<file path="src/rtl/relprime_pkg.sv">
// Shared types and constants for the relatively-prime search engine.
// Latency: n/a (package only).
// Backpressure: n/a (package only).
// Contents: FSM state encoding and the default operand width.
package relprime_pkg;

  localparam int DEFAULT_WIDTH = 16;

  typedef enum logic [2:0] {
    IDLE  = 3'd0,
    LOAD  = 3'd1,
    STEP  = 3'd2,
    CHECK = 3'd3,
    DONE  = 3'd4
  } state_t;

endpackage

</file>
<file path="src/rtl/relprime_gcd.sv">
// Subtractive-Euclid GCD datapath: one compare-and-subtract per clock edge.
// Latency: 1 edge to load (go), then one edge per subtraction plus one edge to capture gcd.
// Backpressure: none; the owner pulses go and waits for done before reading gcd.
// Ports:
//   clk, rst   : clock and asynchronous active-high reset
//   go         : load a <= n, b <= m on this edge (takes priority over stepping)
//   n, m       : operands, only sampled when go is high
//   done       : a == b, i.e. the next edge captures the final gcd into g
//   gcd        : captured result register g
module relprime_gcd
  import relprime_pkg::*;
#(
  parameter int WIDTH = DEFAULT_WIDTH
) (
  input  logic             clk,
  input  logic             rst,
  input  logic             go,
  input  logic [WIDTH-1:0] n,
  input  logic [WIDTH-1:0] m,
  output logic             done,
  output logic [WIDTH-1:0] gcd
);

  logic [WIDTH-1:0] a;
  logic [WIDTH-1:0] b;
  logic [WIDTH-1:0] g;

  // Once a == b the registers stop moving, so the datapath can free-run
  // outside of STEP without disturbing anything; only the larger operand
  // is ever reduced, so no subtraction can underflow.
  always_ff @(posedge clk or posedge rst) begin
    if (rst) begin
      a <= '0;
      b <= '0;
      g <= '0;
    end else if (go) begin
      a <= n;
      b <= m;
    end else if (a == b) begin
      g <= a;
    end else if (a > b) begin
      a <= a - b;
    end else begin
      b <= b - a;
    end
  end

  assign done = (a == b);
  assign gcd  = g;

endmodule

</file>
<file path="src/rtl/relprime_engine.sv">
// Finds the smallest m >= 2 coprime to n by trying m = 2, 3, ... with a subtractive GCD.
// Latency: 1 edge for n == 0, else 1 + sum over tried m of (2 + STEP edges), accept edge included.
// Backpressure: start is ignored while busy; result and done hold until the next accepted start.
// Ports:
//   CLK, RESET      : clock and asynchronous active-high reset
//   register_value  : operand n, sampled only on an accepted start
//   start           : level request, accepted in IDLE or DONE
//   out, busy, done : registered result / in-progress / result-valid
//   cycles          : edges spent on the last computation (only with RELPRIME_CYCLE_COUNT_EN)
module relprime_engine
  import relprime_pkg::*;
#(
  parameter int WIDTH = DEFAULT_WIDTH
) (
  input  logic             CLK,
  input  logic             RESET,
  input  logic [WIDTH-1:0] register_value,
  input  logic             start,
`ifdef RELPRIME_CYCLE_COUNT_EN
  output logic [WIDTH-1:0] cycles,
`endif
  output logic [WIDTH-1:0] out,
  output logic             busy,
  output logic             done
);

  state_t           state;
  logic [WIDTH-1:0] n_r;
  logic [WIDTH-1:0] m;
  logic             gcd_go;
  logic             gcd_done;
  logic [WIDTH-1:0] gcd_val;
  logic             accept;

  assign accept = ((state == IDLE) || (state == DONE)) && start;
  assign gcd_go = (state == LOAD);

  relprime_gcd #(
    .WIDTH(WIDTH)
  ) u_gcd (
    .clk (CLK),
    .rst (RESET),
    .go  (gcd_go),
    .n   (n_r),
    .m   (m),
    .done(gcd_done),
    .gcd (gcd_val)
  );

  always_ff @(posedge CLK or posedge RESET) begin
    if (RESET) begin
      state <= IDLE;
      n_r   <= '0;
      m     <= '0;
      out   <= '0;
      busy  <= 1'b0;
      done  <= 1'b0;
    end else begin
      case (state)
        IDLE, DONE: begin
          if (start) begin
            if (register_value != '0) begin
              n_r   <= register_value;
              m     <= WIDTH'(2);
              busy  <= 1'b1;
              done  <= 1'b0;
              state <= LOAD;
            end else begin
              // gcd(0, m) == m, so nothing >= 2 is coprime; report 0 at once.
              out   <= '0;
              done  <= 1'b1;
              busy  <= 1'b0;
              state <= DONE;
            end
          end
        end
        LOAD: begin
          state <= STEP;
        end
        STEP: begin
          // The datapath captures g on this same edge.
          if (gcd_done) begin
            state <= CHECK;
          end
        end
        CHECK: begin
          if (gcd_val == WIDTH'(1)) begin
            out   <= m;
            done  <= 1'b1;
            busy  <= 1'b0;
            state <= DONE;
          end else begin
            // Cannot wrap: m = n + 1 is always coprime and n fits in WIDTH bits
            // (n = all-ones is odd, so it stops at m = 2).
            m     <= m + WIDTH'(1);
            state <= LOAD;
          end
        end
        default: begin
          state <= IDLE;
        end
      endcase
    end
  end

`ifdef RELPRIME_CYCLE_COUNT_EN
  // The accepting edge is counted as the first busy edge, so for n != 0 the
  // final value equals the total latency. Freezes in DONE because busy drops.
  always_ff @(posedge CLK or posedge RESET) begin
    if (RESET) begin
      cycles <= '0;
    end else if (accept) begin
      cycles <= (register_value != '0) ? WIDTH'(1) : '0;
    end else if (busy && (cycles != '1)) begin
      cycles <= cycles + WIDTH'(1);
    end
  end
`endif

endmodule
</file>
<file path="config.mk">
export PLATFORM = ihp-sg13g2
export DESIGN_NAME = relprime_engine
export DESIGN_NICKNAME = d
export VERILOG_FILES = /design/src/rtl/relprime_pkg.sv /design/src/rtl/relprime_gcd.sv /design/src/rtl/relprime_engine.sv
export SDC_FILE = /design/constraint.sdc
export NUM_CORES = 1
export LEC_CHECK = 0
export BUFFER_PORTS_ARGS = -buffer_cell sg13g2_buf_4
export CAP_MARGIN = 20
export CORE_UTILIZATION = 30
export CTS_CLUSTER_DIAMETER = 150
export CTS_CLUSTER_SIZE = 4
export DETAILED_ROUTE_END_ITERATION = 16
export PLACE_DENSITY = 0.45
export SYNTH_ARGS = -nofsm -noshare
export SYNTH_HDL_FRONTEND = slang
export SYNTH_SLANG_ARGS = --single-unit
export TNS_END_PERCENT = 30
</file>
<file path="constraint.sdc">
create_clock -name CLK -period 2.08 [get_ports CLK]
set_clock_uncertainty 0.1 [all_clocks]
set_input_delay 0.208 -clock CLK [delete_from_list [all_inputs] [get_ports CLK]]
set_output_delay 0.208 -clock CLK [all_outputs]
set_load 0.02 [all_outputs]
</file>
# Yosys cells after proc, flatten, opt, wreduce, memory -nomap -nowiden
# Cells that the tools add are included.
# classes
reduce_logical,13
addsub,3
n_eq_ne,14
n_mux,27
magnitude_cmp,1
bitwise_logic,1
# ops
op,n
$mux W16,12
$pmux W16 S2,2
$sub A16 B16 Y16,2
$add A16 B1 Y16 const B,1
$eq A16 B1 Y1 const B,1
$eq A16 B16 Y1,1
$gt A16 B16 Y1,1
$ne A2 B2 Y1 const B,8
$reduce_bool A16 Y1,1
$mux W3,4
$pmux W3 S4,1
$reduce_and A2 Y1,4
$reduce_and A4 Y1,2
$eq A3 B2 Y1 const B,2
$mux W1,6
$reduce_and A3 Y1,2
$pmux W1 S2,2
$reduce_bool A2 Y1,2
$eq A3 B1 Y1 const B,1
$eq A3 B3 Y1 const B,1
$logic_not A3 Y1,1
$reduce_or A2 Y1,1
$not A1 Y1,1
# totals
reg_bits,101
wordCells,68
in_bits,19
output_inout_bits,18

# Depth between registers and ports, before layout
# Gate-level depths: netlist of the first run.
# logic_depth
ltp_word,4
mapped_depth,15
depth_no_buf,10

# Hierarchy
# Synthesis of the first run repeated with hierarchy kept, for this count alone.
# hier_totals
cells_unflattened,716
hier_area_um2,11323.4
# modules_own_cells
module,instances,seq_area_each_um2,area_per_inst_um2,cells_each
relprime_gcd,1,2351.5,6778.4,467
relprime_engine,1,2596.4,4545.0,249

# Worst setup path before layout of the first run
# Ideal clock, no wire load.
# synth_timing
path_type,register to register
startpoint,register u_gcd.b[1]
endpoint,register u_gcd.b[13]
arrival_time_ps,1631
required_time_ps,1859
synth_period_minus_slack_ps,1852
path_buffers,4
path_stages_with_launch,15
slack_ps,228
cell_sequence,dfrbpq_1 > buf_8 > nor2b_1 > o21ai_1 > a221oi_1 > a21o_1 > buf_8 > a21o_1 > a21o_1 > buf_8 > nand2_2 > buf_8 > or4_1 > a21o_1 > nand4_1
# synth_via
elab_chain_len,4
word_cells_on_any_way,9
# synth_rtl
element,line,source
"start, declared",relprime_gcd.sv:25,logic [WIDTH-1:0] b;
"start signal, assigned",relprime_gcd.sv:38,b <= m;
"start signal, assigned",relprime_gcd.sv:44,b <= b - a;
$sub A16 B16 Y16,relprime_gcd.sv:44,
$mux W16,relprime_gcd.sv:41,end else if (a > b) begin
$mux W16,relprime_gcd.sv:39,end else if (a == b) begin
$mux W16,relprime_gcd.sv:36,end else if (go) begin
# Several ways; a longest one is shown, not always the timed one. The select of a mux whose other input is x is not followed.
# A chain may end at the register's enable or synchronous reset.

# Final worst setup path of the first run
# layout_timing
startpoint,register u_gcd.a[2]
endpoint,register u_gcd.b[13]
# layout_via
elab_chain_len,4
word_cells_on_any_way,9
# layout_rtl
element,line,source
"start, declared",relprime_gcd.sv:24,logic [WIDTH-1:0] a;
"start signal, assigned",relprime_gcd.sv:37,a <= n;
"start signal, assigned",relprime_gcd.sv:42,a <= a - b;
$sub A16 B16 Y16,relprime_gcd.sv:44,
$mux W16,relprime_gcd.sv:41,
$mux W16,relprime_gcd.sv:39,
$mux W16,relprime_gcd.sv:36,
# Several ways; a longest one is shown, not always the timed one. The select of a mux whose other input is x is not followed.

==> metrics.md, run 1 <==
| Metric | Value |
|---|---|
| Slowest-stage cell, CP | `dfrbpq_1` |
| Max-slew headroom | `83.0%` |
| Sequential fraction of the synthesis area | `44.3%` |
| Power per cell area | `792 mW/mm^2` |
| Unrepaired setup endpoints after global routing | `yes` |
| # IOs | `37` |
| Largest net degree at the start of global routing | `17` |
| Nets | `846` |
| Area of the multi-input gates | `0.00540 mm^2` |
| Final Max Slew Viols | `0` |
| Max Cap Viol | `0` |
| Core area | `0.0364 mm^2` |
| Startpoint type of the worst setup path | `register` |
| Mapped Nets | `737` |
| Hold Crit Endpoint | `state[2]` |
| Post-synthesis cell type count | `41` |
| Hold path cells | `4` |
| Run status | `finished with violations` |
| P_leak | `1540 nW` |
| Crit path arrival time | `2.04 ns` |
| N_diodes | `0` |
| Max clock buf depth | `2` |
| Worst Setup End Kind | `register` |
| Vias in the first global route | `5485` |
| Layout overhead on the synthesized area | `15.8%` |
| DRC Markers | `0` |
| CTS sink count | `101` |
| Placed Area | `0.0118 mm^2` |
| Sequential cell area | `0.00495 mm^2` |
| Vias | `5333` |
| FMAX | `510 MHz` |
| Worst-margin pin slew | `0.426 ns` |
| Skew-Pair Late Insertion Delay | `0.31 ns` |
| Syn_area_per_cell | `15.6 um^2` |
| First-pass GRT wire length | `36900 um` |
| Commonest non-fill, non-tap cell in the layout | `nand2_1` |
| Peak VDD IR | `0.0123 V` |
| Antenna Nets Post-Route | `0` |
| Hpwl dp | `18500 um` |
| Share of the synthesized area in the top cell type | `44.3%` |
| Final instance area | `0.0129 mm^2` |
| Final setup fails | `0` |
| Share of layout cells above drive strength 1 | `11.6%` |
| Failing checks | `fanout limit` |
| Gpl congestion | `0.474` |
| Yosys reg bits | `101` |
| Worst Hold Slack | `0.0796 ns` |
| Metal2 wire length | `12100 um` |
| Die area | `0.0520 mm^2` |
| Reg2Reg Launch Point | `u_gcd.a[2]` |
| Critical path's top delay family | `compound AO/OA/AOI/OAI gates` |
| DRT Pass-1 Iters | `4` |
| Port Buffer Count | `36` |
| TAP cells | `0` |
| Ys Warns | `1` |
| Metal4 routed WL | `495 um` |
| R2r endpoint | `u_gcd.b[13]` |
| # rows | `50` |
| HP Start | `start` |
| GRT Overall Usage | `6.25%` |
| DR WL Metal3 | `10900 um` |
| TritonCTS clock tree | `done` |
| Routed wire per std cell | `28.2 um` |
| Post-route minimum period | `1.96 ns` |
| Worst path cell trace | `nor2b_1 -> or2_2 -> a221oi_1 -> a21o_1 -> a21o_1 -> a21o_2 -> nand2_2 -> buf_2 -> buf_1 -> nor3_2 -> o21ai_1 -> nand4_1` |
| Req. time, crit path | `2.16 ns` |
| Die X | `228 um` |
| Starting DRT DRC Count | `311` |
| Crit Path Category | `register to register` |
| Total Wirelength | `23600 um` |
| CTS root buf | `buf_8` |
| Count of final hold-check violations | `0` |
| Total gr overflow | `0` |
| Total power | `10.3 mW` |
| Mapped Area | `0.0112 mm^2` |
| Worst path max stage delay | `0.24 ns` |
| Max-fanout violation count | `1` |
| Reg clk slew, reported paths | `0.03 ns` |
| R2R depth | `12` |
| Synthesized instance count | `718` |
| Most frequent cells in the layout | `103 x nand2_1, 99 x dfrbpq_1, 88 x o21ai_1` |
| Antenna violations before repair | `0` |
| Tcrit/Tclk final | `94.3%` |
| Dominant cells by area after synthesis | `dfrbpq_1 44%, o21ai_1 7.1%, nand2_1 6.7%` |
| Area leader, netlist | `dfrbpq_1` |
| Critical Path Fanout Max | `7` |
| Cell mode on critical path | `a21o_1` |
| R2R setup slack | `0.12 ns` |
| Chip height | `228 um` |
| # H-tree levels | `4` |
| Drt via density | `6.38` |
| Fill cells | `2345` |
| Initial Util | `30.7%` |
| CP Buf/Inv Count | `2` |
| CTS Buf Count | `17` |
| Hold Path Class | `input port to register` |
-- layout make-up --
| type | instances | share of cell area [%] |
|---|---|---|
| multi-input combinational | 530 | 41.7 |
| sequential | 101 | 38.3 |
| timing repair buffer | 150 | 12.6 |
| clock buffer | 17 | 5.79 |
| inverter | 27 | 1.16 |
| clock inverter | 11 | 0.463 |
-- registers in the layout (all words and copies together), names as in the netlist --
name,count
m,16
n_r,16
out,16
u_gcd.a,16
u_gcd.b,16
u_gcd.gcd,16
state,3
busy,1
done,1
-- worst max path at each step --
stage	startpoint	endpoint	slack, ns	cells past startpoint
floorplan	u_gcd.b[1]	u_gcd.b[13]	0.23	14
global placement	u_gcd.a[2]	u_gcd.b[2]	0.06	11
detailed placement	u_gcd.b[1]	u_gcd.b[2]	0.02	11
CTS	u_gcd.b[1]	u_gcd.b[2]	0.003	11
global route	u_gcd.b[13]	u_gcd.b[2]	-0.04	11
finish	u_gcd.a[2]	u_gcd.b[13]	0.12	12
-- routing by layer --
layer   global-route usage, %  part of all wire [%]  vias to the layer above
Metal5                      0                     0                        -
Metal4                      0                   2.1                        0
Metal3                   10.4                    46                      106
Metal2                   15.0                    51                     2482
Metal1                      -                     -                     2745
-- synthesized netlist by cell type --
library cell,n
nand2_1,103
dfrbpq_1,101
inv_1,26
and3_1,4
or3_1,3
nor3_1,12
buf_2,11
xnor2_1,37
buf_1,31
a21oi_1,36
nor2_1,51
dlygate4sd1_1,1
nand2b_1,20
nand3_1,17
or2_2,1
a22oi_1,7
inv_2,1
nor2b_2,3
nor4_1,18
a21oi_2,4
a21o_1,11
or4_1,2
and4_1,1
nor4_2,2
nor2b_1,18
or4_2,2
buf_4,6
dlygate4sd2_1,2
xor2_1,11
or2_1,7
o21ai_1,88
nor2_2,4
buf_16,1
nand4_1,9
buf_8,8
mux2_1,32
nand2_2,1
nand3b_1,4
and2_1,11
a221oi_1,7
nor3_2,4
-- power breakdown --
| group | internal, mW | switching [mW] |
|---|---|---|
| registers | 3.52 | 0.375 |
| logic | 2.06 | 2.52 |
| clock network | 1.17 | 0.608 |
-- worst min-delay path, cell delays in order --
cell and delay (ns):
buf_4 0.07, nor2_1 0.03, a21oi_1 0.07, o21ai_1 0.07
-- stage by stage --
step | std cells | worst slack [ns] | setup TNS (ns) | util (%)
final | 836 | 0.119 | 0 | 35.6
after global routing | 836 | -0.0386 | -0.0655 | 35.6
after CTS | 833 | 0.00323 | 0 | 35.4
after detailed placement | 789 | 0.0178 | 0 | 32.4
after global placement | 788 | 0.0644 | 0 | 32.4
after floorplan | 718 | 0.228 | 0 | -
-- logic make-up after synthesis --
kind of cell	share of synthesized area (%)
and+or+nand+nor	23.4
AOI/OAI and AO/OA	13.4
DFF	44.3
buffers and inverters	7.50
xor gates and xnor gates	6.23
muxes	5.20
-- timing repair --
action | 4_1_cts | 5_1_grt
setup endpoints to repair | 0 | 29
hold endpoints to repair | 16 | 0
hold buffers | 16 | 0
setup buffers | 0 | 3
gates resized for setup | 0 | 6
Note: power is estimated with default switching activity, not from simulation.
==> run 2: changes to the inputs <==
--- a/config.mk
+++ b/config.mk
@@ -7,11 +7,11 @@
 export LEC_CHECK = 0
 export BUFFER_PORTS_ARGS = -buffer_cell sg13g2_buf_4
 export CAP_MARGIN = 20
-export CORE_UTILIZATION = 30
+export CORE_UTILIZATION = 55
 export CTS_CLUSTER_DIAMETER = 150
 export CTS_CLUSTER_SIZE = 4
 export DETAILED_ROUTE_END_ITERATION = 16
-export PLACE_DENSITY = 0.45
+export PLACE_DENSITY = 0.76
 export SYNTH_ARGS = -nofsm -noshare
 export SYNTH_HDL_FRONTEND = slang
 export SYNTH_SLANG_ARGS = --single-unit
==> constraint.sdc (replaced) <==
create_clock -name CLK -period 1.8 [get_ports CLK]
set_clock_uncertainty 0.1 [all_clocks]
set_input_delay 0.18 -clock CLK [delete_from_list [all_inputs] [get_ports CLK]]
set_output_delay 0.18 -clock CLK [all_outputs]
set_load 0.02 [all_outputs]
==> metrics.md, run 2 (synthesized netlist as in run 1, its figures left out) <==
| Metric | Value |
|---|---|
| Run status | `finished with violations (unchanged)` |
| Failing checks | `fanout limit, setup timing (was fanout limit)` |
| Antenna Nets Post-Route | `0 (unchanged)` |
| TAP cells | `0 (unchanged)` |
| Die area | `0.0315 mm^2 (was 0.0520 mm^2)` |
| Max Cap Viol | `0 (unchanged)` |
| Final setup fails | `6 (was 0)` |
| Post-route minimum period | `1.88 ns (was 1.96 ns)` |
| Placed Area | `0.0122 mm^2 (was 0.0118 mm^2)` |
| Hpwl dp | `17900 um (was 18500 um)` |
| Final setup margin | `-0.0753 ns (was 0.119 ns)` |
| Slowest-stage cell, CP | `dfrbpq_2 (was dfrbpq_1)` |
| Most frequent cells in the layout | `155 x buf_1, 102 x nand2_1, 89 x dfrbpq_1 (was 103 x nand2_1, 99 x dfrbpq_1, 88 x o21ai_1)` |
| Gpl congestion | `0.531 (was 0.474)` |
| Layout overhead on the synthesized area | `23.4% (was 15.8%)` |
| Flop pwr share | `35.2% (was 38.0%)` |
| DR WL Metal3 | `9970 um (was 10900 um)` |
| P_leak | `490 nW (was 1540 nW)` |
| Final Max Slew Viols | `0 (unchanged)` |
| Crit path arrival time | `1.94 ns (was 2.04 ns)` |
| Total Wirelength | `24000 um (was 23600 um)` |
| Antenna violations before repair | `0 (unchanged)` |
| Max-slew headroom | `88.2% (was 83.0%)` |
| Fill cells | `880 (was 2345)` |
| Total power | `12.8 mW (was 10.3 mW)` |
| R2r endpoint | `u_gcd.a[12] (was u_gcd.b[13])` |
| R2R depth | `13 (was 12)` |
| Reg2Reg Launch Point | `u_gcd.a[0] (was u_gcd.a[2])` |
| Tcrit/Tclk final | `104% (was 94.3%)` |
| DRC Markers | `0 (unchanged)` |
| # H-tree levels | `4 (unchanged)` |
| Max-fanout violation count | `1 (unchanged)` |
| Core area | `0.0199 mm^2 (was 0.0364 mm^2)` |
| FMAX | `533 MHz (was 510 MHz)` |
| Chip height | `178 um (was 228 um)` |
| # rows | `37 (was 50)` |
| Routed wire per std cell | `25.9 um (was 28.2 um)` |
| Combinational share of power | `48.8% (was 44.6%)` |
| N_diodes | `0 (unchanged)` |
| Nets | `936 (was 846)` |
| Critical Path Fanout Max | `6 (was 7)` |
| Worst-margin pin slew | `0.295 ns (was 0.426 ns)` |
| CP Launch Point | `u_gcd.a[0] (was u_gcd.a[2])` |
| Vias in the first global route | `5811 (was 5485)` |
| Reg clk slew, reported paths | `0.03 ns (about the same)` |
| TritonCTS clock tree | `done (unchanged)` |
| Metal2 wire length | `12300 um (was 12100 um)` |
| Starting DRT DRC Count | `538 (was 311)` |
| Total gr overflow | `0 (unchanged)` |
| Worst Setup End Kind | `register (unchanged)` |
| Final instance area | `0.0138 mm^2 (was 0.0129 mm^2)` |
| Peak VDD IR | `0.0217 V (was 0.0123 V)` |
| Die X | `178 um (was 228 um)` |
| Port Buffer Count | `36 (unchanged)` |
| GRT Overall Usage | `10.6% (was 6.25%)` |
| Count of final hold-check violations | `0 (unchanged)` |
| # IOs | `37 (unchanged)` |
| Metal4 routed WL | `1660 um (was 495 um)` |
| Worst path cell trace | `buf_1 -> nor2b_2 -> o21ai_1 -> a221oi_1 -> buf_2 -> a21o_1 -> a21o_1 -> a21o_2 -> a21oi_2 -> buf_4 -> nand2_1 -> xnor2_1 -> o21ai_1 (was nor2b_1 -> or2_2 -> a221oi_1 -> a21o_1 -> a21o_1 -> a21o_2 -> nand2_2 -> buf_2 -> buf_1 -> nor3_2 -> o21ai_1 -> nand4_1)` |
| Skew-Pair Late Insertion Delay | `0.30 ns (was 0.31 ns)` |
| Drt via density | `6.44 (was 6.38)` |
| Largest net degree at the start of global routing | `17 (unchanged)` |
| Worst path max stage delay | `0.19 ns (was 0.24 ns)` |
| CP Buf/Inv Count | `3 (was 2)` |
| Vias | `5968 (was 5333)` |
| Hold Path Class | `input port to async pin (was input port to register)` |
| Share of layout cells above drive strength 1 | `16.7% (was 11.6%)` |
| Commonest non-fill, non-tap cell in the layout | `buf_1 (was nand2_1)` |
| R2R setup slack | `-0.08 ns (was 0.12 ns)` |
| CTS sink count | `101 (unchanged)` |
| DRT Pass-1 Iters | `4 (unchanged)` |
| Power per cell area | `927 mW/mm^2 (was 792 mW/mm^2)` |
| Sw frac | `35.1% (was 34.2%)` |
| Critical path's top delay family | `compound AO/OA/AOI/OAI gates (unchanged)` |
| CTS root buf | `buf_8 (unchanged)` |
| Post-route core utilization | `69.4% (was 35.6%)` |
| Clock share of power | `16.1% (was 17.3%)` |
| Internal | `8.29 mW (was 6.75 mW)` |
| Req. time, crit path | `1.86 ns (was 2.16 ns)` |
| First-pass GRT wire length | `38300 um (was 36900 um)` |
| Max clock buf depth | `2 (unchanged)` |
| Crit Path Category | `register to register (unchanged)` |
| Unrepaired setup endpoints after global routing | `yes (unchanged)` |
| Worst Hold Slack | `0.0476 ns (was 0.0796 ns)` |
| Setup TNS | `-0.145 ns (was 0 ns)` |
| Initial Util | `56.2% (was 30.7%)` |
| Startpoint type of the worst setup path | `register (unchanged)` |
| Sw power | `4.49 mW (was 3.51 mW)` |
| CTS Buf Count | `17 (unchanged)` |
run 2: changes by cell type in the layout (fill, tap and decap cells not counted), moves of 6 or more:
cell,before,now
nor2b_1,17,10
dfrbpq_2,2,12
nor2_2,5,11
buf_2,8,24
dfrbpq_1,99,89
nor2b_2,4,11
buf_1,82,155
a21oi_2,4,10
nor2_1,50,44
a21oi_1,36,30
run 2: routing by layer:
layer	track usage, %	share of wire (%)
Metal2	27.5	51
Metal3	15.6	42
Metal4	0.546	6.9
Metal5	0	0.054
run 2: cell type report:
| class | instances | area [um^2] | share of cell area, % |
|---|---|---|---|
| multi-input cells | 530 | 5570 | 40.4 |
| clock buffers | 17 | 749 | 5.43 |
| inverters | 27 | 151 | 1.09 |
| repair buffers | 240 | 2290 | 16.6 |
| clock inverters | 11 | 59.9 | 0.434 |
| flip-flops and latches | 101 | 4970 | 36.0 |
run 2: timing repair:
item	4_1_cts	5_1_grt
setup buffers	22	10
hold buffers	16	0
pin swaps	11	30
hold endpoints to repair	16	0
gates cloned	0	0
endpoints found under the setup margin	32	51
gates resized for setup	27	36
run 2: how the worst max path moves through the flow:
stage | cells after the start | end | slack [ns]
final | 13 | u_gcd.a[12] | -0.08
after detailed placement | 11 | u_gcd.a[10] | -0.11
after global placement | 11 | u_gcd.a[10] | -0.003
after floorplan | 14 | u_gcd.b[13] | -0.05
after global routing | 13 | u_gcd.a[12] | -0.17
after CTS | 11 | u_gcd.b[12] | 0.002
run 2: power by group through the flow:
stage	combinational (mW)	sequential, mW	clock, mW
floorplan	4.35	4.27	0
global placement	5.16	4.45	0
detailed placement	5.35	4.47	0
CTS	5.74	4.47	2.07
global route	6.77	4.55	2.16
finish	6.23	4.49	2.06
run 2: per-stage QoR:
| step | worst slack (ns) | std cells |
|---|---|---|
| global route | -0.166 | 926 |
| global placement | -0.00312 | 851 |
| floorplan | -0.0520 | 718 |
| detailed placement | -0.112 | 851 |
| finish | -0.0753 | 926 |
| CTS | 0.00164 | 916 |
==> run 3: changes to the inputs <==
--- a/config.mk
+++ b/config.mk
@@ -7,11 +7,14 @@
 export LEC_CHECK = 0
 export BUFFER_PORTS_ARGS = -buffer_cell sg13g2_buf_4
 export CAP_MARGIN = 20
-export CORE_UTILIZATION = 55
+export CELL_PAD_IN_SITES_DETAIL_PLACEMENT = 0
+export CELL_PAD_IN_SITES_GLOBAL_PLACEMENT = 1
+export CORE_UTILIZATION = 44
 export CTS_CLUSTER_DIAMETER = 150
-export CTS_CLUSTER_SIZE = 4
+export CTS_CLUSTER_SIZE = 5
 export DETAILED_ROUTE_END_ITERATION = 16
 export PLACE_DENSITY = 0.76
+export SLEW_MARGIN = 20
 export SYNTH_ARGS = -nofsm -noshare
 export SYNTH_HDL_FRONTEND = slang
 export SYNTH_SLANG_ARGS = --single-unit
==> metrics.md, run 3 (synthesized netlist as in run 1, its figures left out) <==
| Metric | Value |
|---|---|
| Antenna violations before repair | `0 (unchanged)` |
| Count of final hold-check violations | `0 (unchanged)` |
| Worst Hold Slack | `0.0541 ns (was 0.0476 ns)` |
| R2R depth | `12 (was 13)` |
| Commonest non-fill, non-tap cell in the layout | `buf_1 (unchanged)` |
| R2r endpoint | `u_gcd.b[14] (was u_gcd.a[12])` |
| TritonCTS clock tree | `done (unchanged)` |
| Req. time, crit path | `1.87 ns (was 1.86 ns)` |
| Worst-margin pin slew | `0.453 ns (was 0.295 ns)` |
| Post-route minimum period | `1.92 ns (was 1.88 ns)` |
| Largest net degree at the start of global routing | `17 (unchanged)` |
| Area of the multi-input gates | `0.00557 mm^2 (about the same)` |
| Core area | `0.0246 mm^2 (was 0.0199 mm^2)` |
| Drt via density | `6.18 (was 6.44)` |
| TAP cells | `0 (unchanged)` |
| Max-slew headroom | `81.9% (was 88.2%)` |
| Failing checks | `fanout limit, setup timing (unchanged)` |
| Antenna Nets Post-Route | `0 (unchanged)` |
| Reg2Reg Launch Point | `u_gcd.a[1] (was u_gcd.a[0])` |
| Chip height | `194 um (was 178 um)` |
| Share of layout cells above drive strength 1 | `17.7% (was 16.7%)` |
| CTS Buf Count | `17 (unchanged)` |
| Reg clk slew, reported paths | `0.03 ns (about the same)` |
| FMAX | `520 MHz (was 533 MHz)` |
| # rows | `41 (was 37)` |
| Final Max Slew Viols | `0 (unchanged)` |
| Startpoint type of the worst setup path | `register (unchanged)` |
| Hpwl dp | `18100 um (was 17900 um)` |
| CP endpoint | `u_gcd.b[14] (was u_gcd.a[12])` |
| GRT Overall Usage | `8.74% (was 10.6%)` |
| P_leak | `759 nW (was 490 nW)` |
| Starting DRT DRC Count | `310 (was 538)` |
| Critical Path Fanout Max | `4 (was 6)` |
| Unrepaired setup endpoints after global routing | `yes (unchanged)` |
| Sequential cell area | `0.00496 mm^2 (was 0.00497 mm^2)` |
| Final cell count without fillers | `932 (was 926)` |
| Final setup fails | `25 (was 6)` |
| Pre-CTS setup slack | `-0.130 ns (was -0.112 ns)` |
| Max-fanout violation count | `1 (unchanged)` |
| # IOs | `37 (unchanged)` |
| Die X | `194 um (was 178 um)` |
| Tcrit/Tclk final | `107% (was 104%)` |
| Vias | `5758 (was 5968)` |
| N_diodes | `0 (unchanged)` |
| Final setup margin | `-0.124 ns (was -0.0753 ns)` |
| Hold Path Class | `input port to register (was input port to async pin)` |
| Max clock buf depth | `2 (unchanged)` |
| Nets | `942 (was 936)` |
| Routed wire per std cell | `25.8 um (was 25.9 um)` |
| First-pass GRT wire length | `37700 um (was 38300 um)` |
| Crit Path Category | `register to register (unchanged)` |
| Worst Setup End Kind | `register (unchanged)` |
| Skew-Pair Late Insertion Delay | `0.30 ns (about the same)` |
| Crit path arrival time | `1.99 ns (was 1.94 ns)` |
| HP Start | `start` |
| Gpl congestion | `0.510 (was 0.531)` |
| CTS sink count | `101 (unchanged)` |
| Total power | `13.0 mW (was 12.8 mW)` |
| Port Buffer Count | `36 (unchanged)` |
| Most frequent cells in the layout | `150 x buf_1, 99 x nand2_1, 93 x dfrbpq_1 (was 155 x buf_1, 102 x nand2_1, 89 x dfrbpq_1)` |
| Initial Util | `45.4% (was 56.2%)` |
| Run status | `finished with violations (unchanged)` |
| # H-tree levels | `4 (unchanged)` |
| R2R setup slack | `-0.12 ns (was -0.08 ns)` |
| Total Wirelength | `24100 um (was 24000 um)` |
| Peak VDD IR | `0.0251 V (was 0.0217 V)` |
| Max Cap Viol | `0 (unchanged)` |
| Die area | `0.0378 mm^2 (was 0.0315 mm^2)` |
| Power per cell area | `932 mW/mm^2 (was 927 mW/mm^2)` |
| DRT Pass-1 Iters | `5 (was 4)` |
| Layout overhead on the synthesized area | `24.7% (was 23.4%)` |
| Vias in the first global route | `5833 (was 5811)` |
| DRC Markers | `0 (unchanged)` |
| CTS root buf | `buf_8 (unchanged)` |
| CP Launch Point | `u_gcd.a[1] (was u_gcd.a[0])` |
| Total gr overflow | `0 (unchanged)` |
| Fill cells | `1348 (was 880)` |
| Placed cells | `851 (unchanged)` |
## run 3: final cells by class
cell class                 count  area share [%]
multi-input combinational    530            40.0
clock buffer                  17            5.38
sequential                   101            35.6
timing repair buffer         246            17.5
inverter                      27            1.08
clock inverter                11           0.430
## run 3: worst min path at each step
stage | end | slack [ns] | cells past startpoint
finish | state[2] | 0.05 | 4
CTS | state[2] | 0.03 | 4
global route | state[2] | 0.05 | 4
global placement | out[6] | 0.18 | 2
detailed placement | out[7] | 0.18 | 2
floorplan | u_gcd.a[12] | 0.16 | 2
## run 3: metal layers
metal	routed length (um)	track usage [%]
Metal2	12800	21.9
Metal3	10300	13.8
Metal5	21	0
Metal4	873	0.0709
## run 3: what timing repair did
item,CTS,global route
endpoints found under the setup margin,31,67
gates resized for setup,16,49
pin swaps,10,39
hold buffers,16,0
setup buffers,22,19
endpoints found under the hold margin,16,0
## run 3: critical path, cell delays in order (launching register included)
cell and delay [ns]:
dfrbpq_2 0.20, nand2b_1 0.13, a221oi_1 0.23, o21ai_1 0.09
o21ai_1 0.09, buf_2 0.14, buf_8 0.09, o21ai_1 0.10
a21oi_2 0.16, nor4_2 0.08, nor3_2 0.17, a21o_1 0.12
nand4_1 0.08
## run 3: per-stage QoR
stage	util (%)	area [um^2]	setup TNS, ns
finish	56.6	13900	-1.02
global route	56.6	13900	-4.10
CTS	55.1	13600	-0.0536
detailed placement	49.9	12300	-1.48
global placement	49.9	12300	-0.255
floorplan	-	11200	-0.574
## run 3: power by group
group / internal [mW] / total, mW / switching [mW]
registers: 4.08 / 4.45 / 0.370
clock network: 1.35 / 2.03 / 0.682
logic: 3.08 / 6.51 / 3.43
total: 8.51 / 13.0 / 4.48
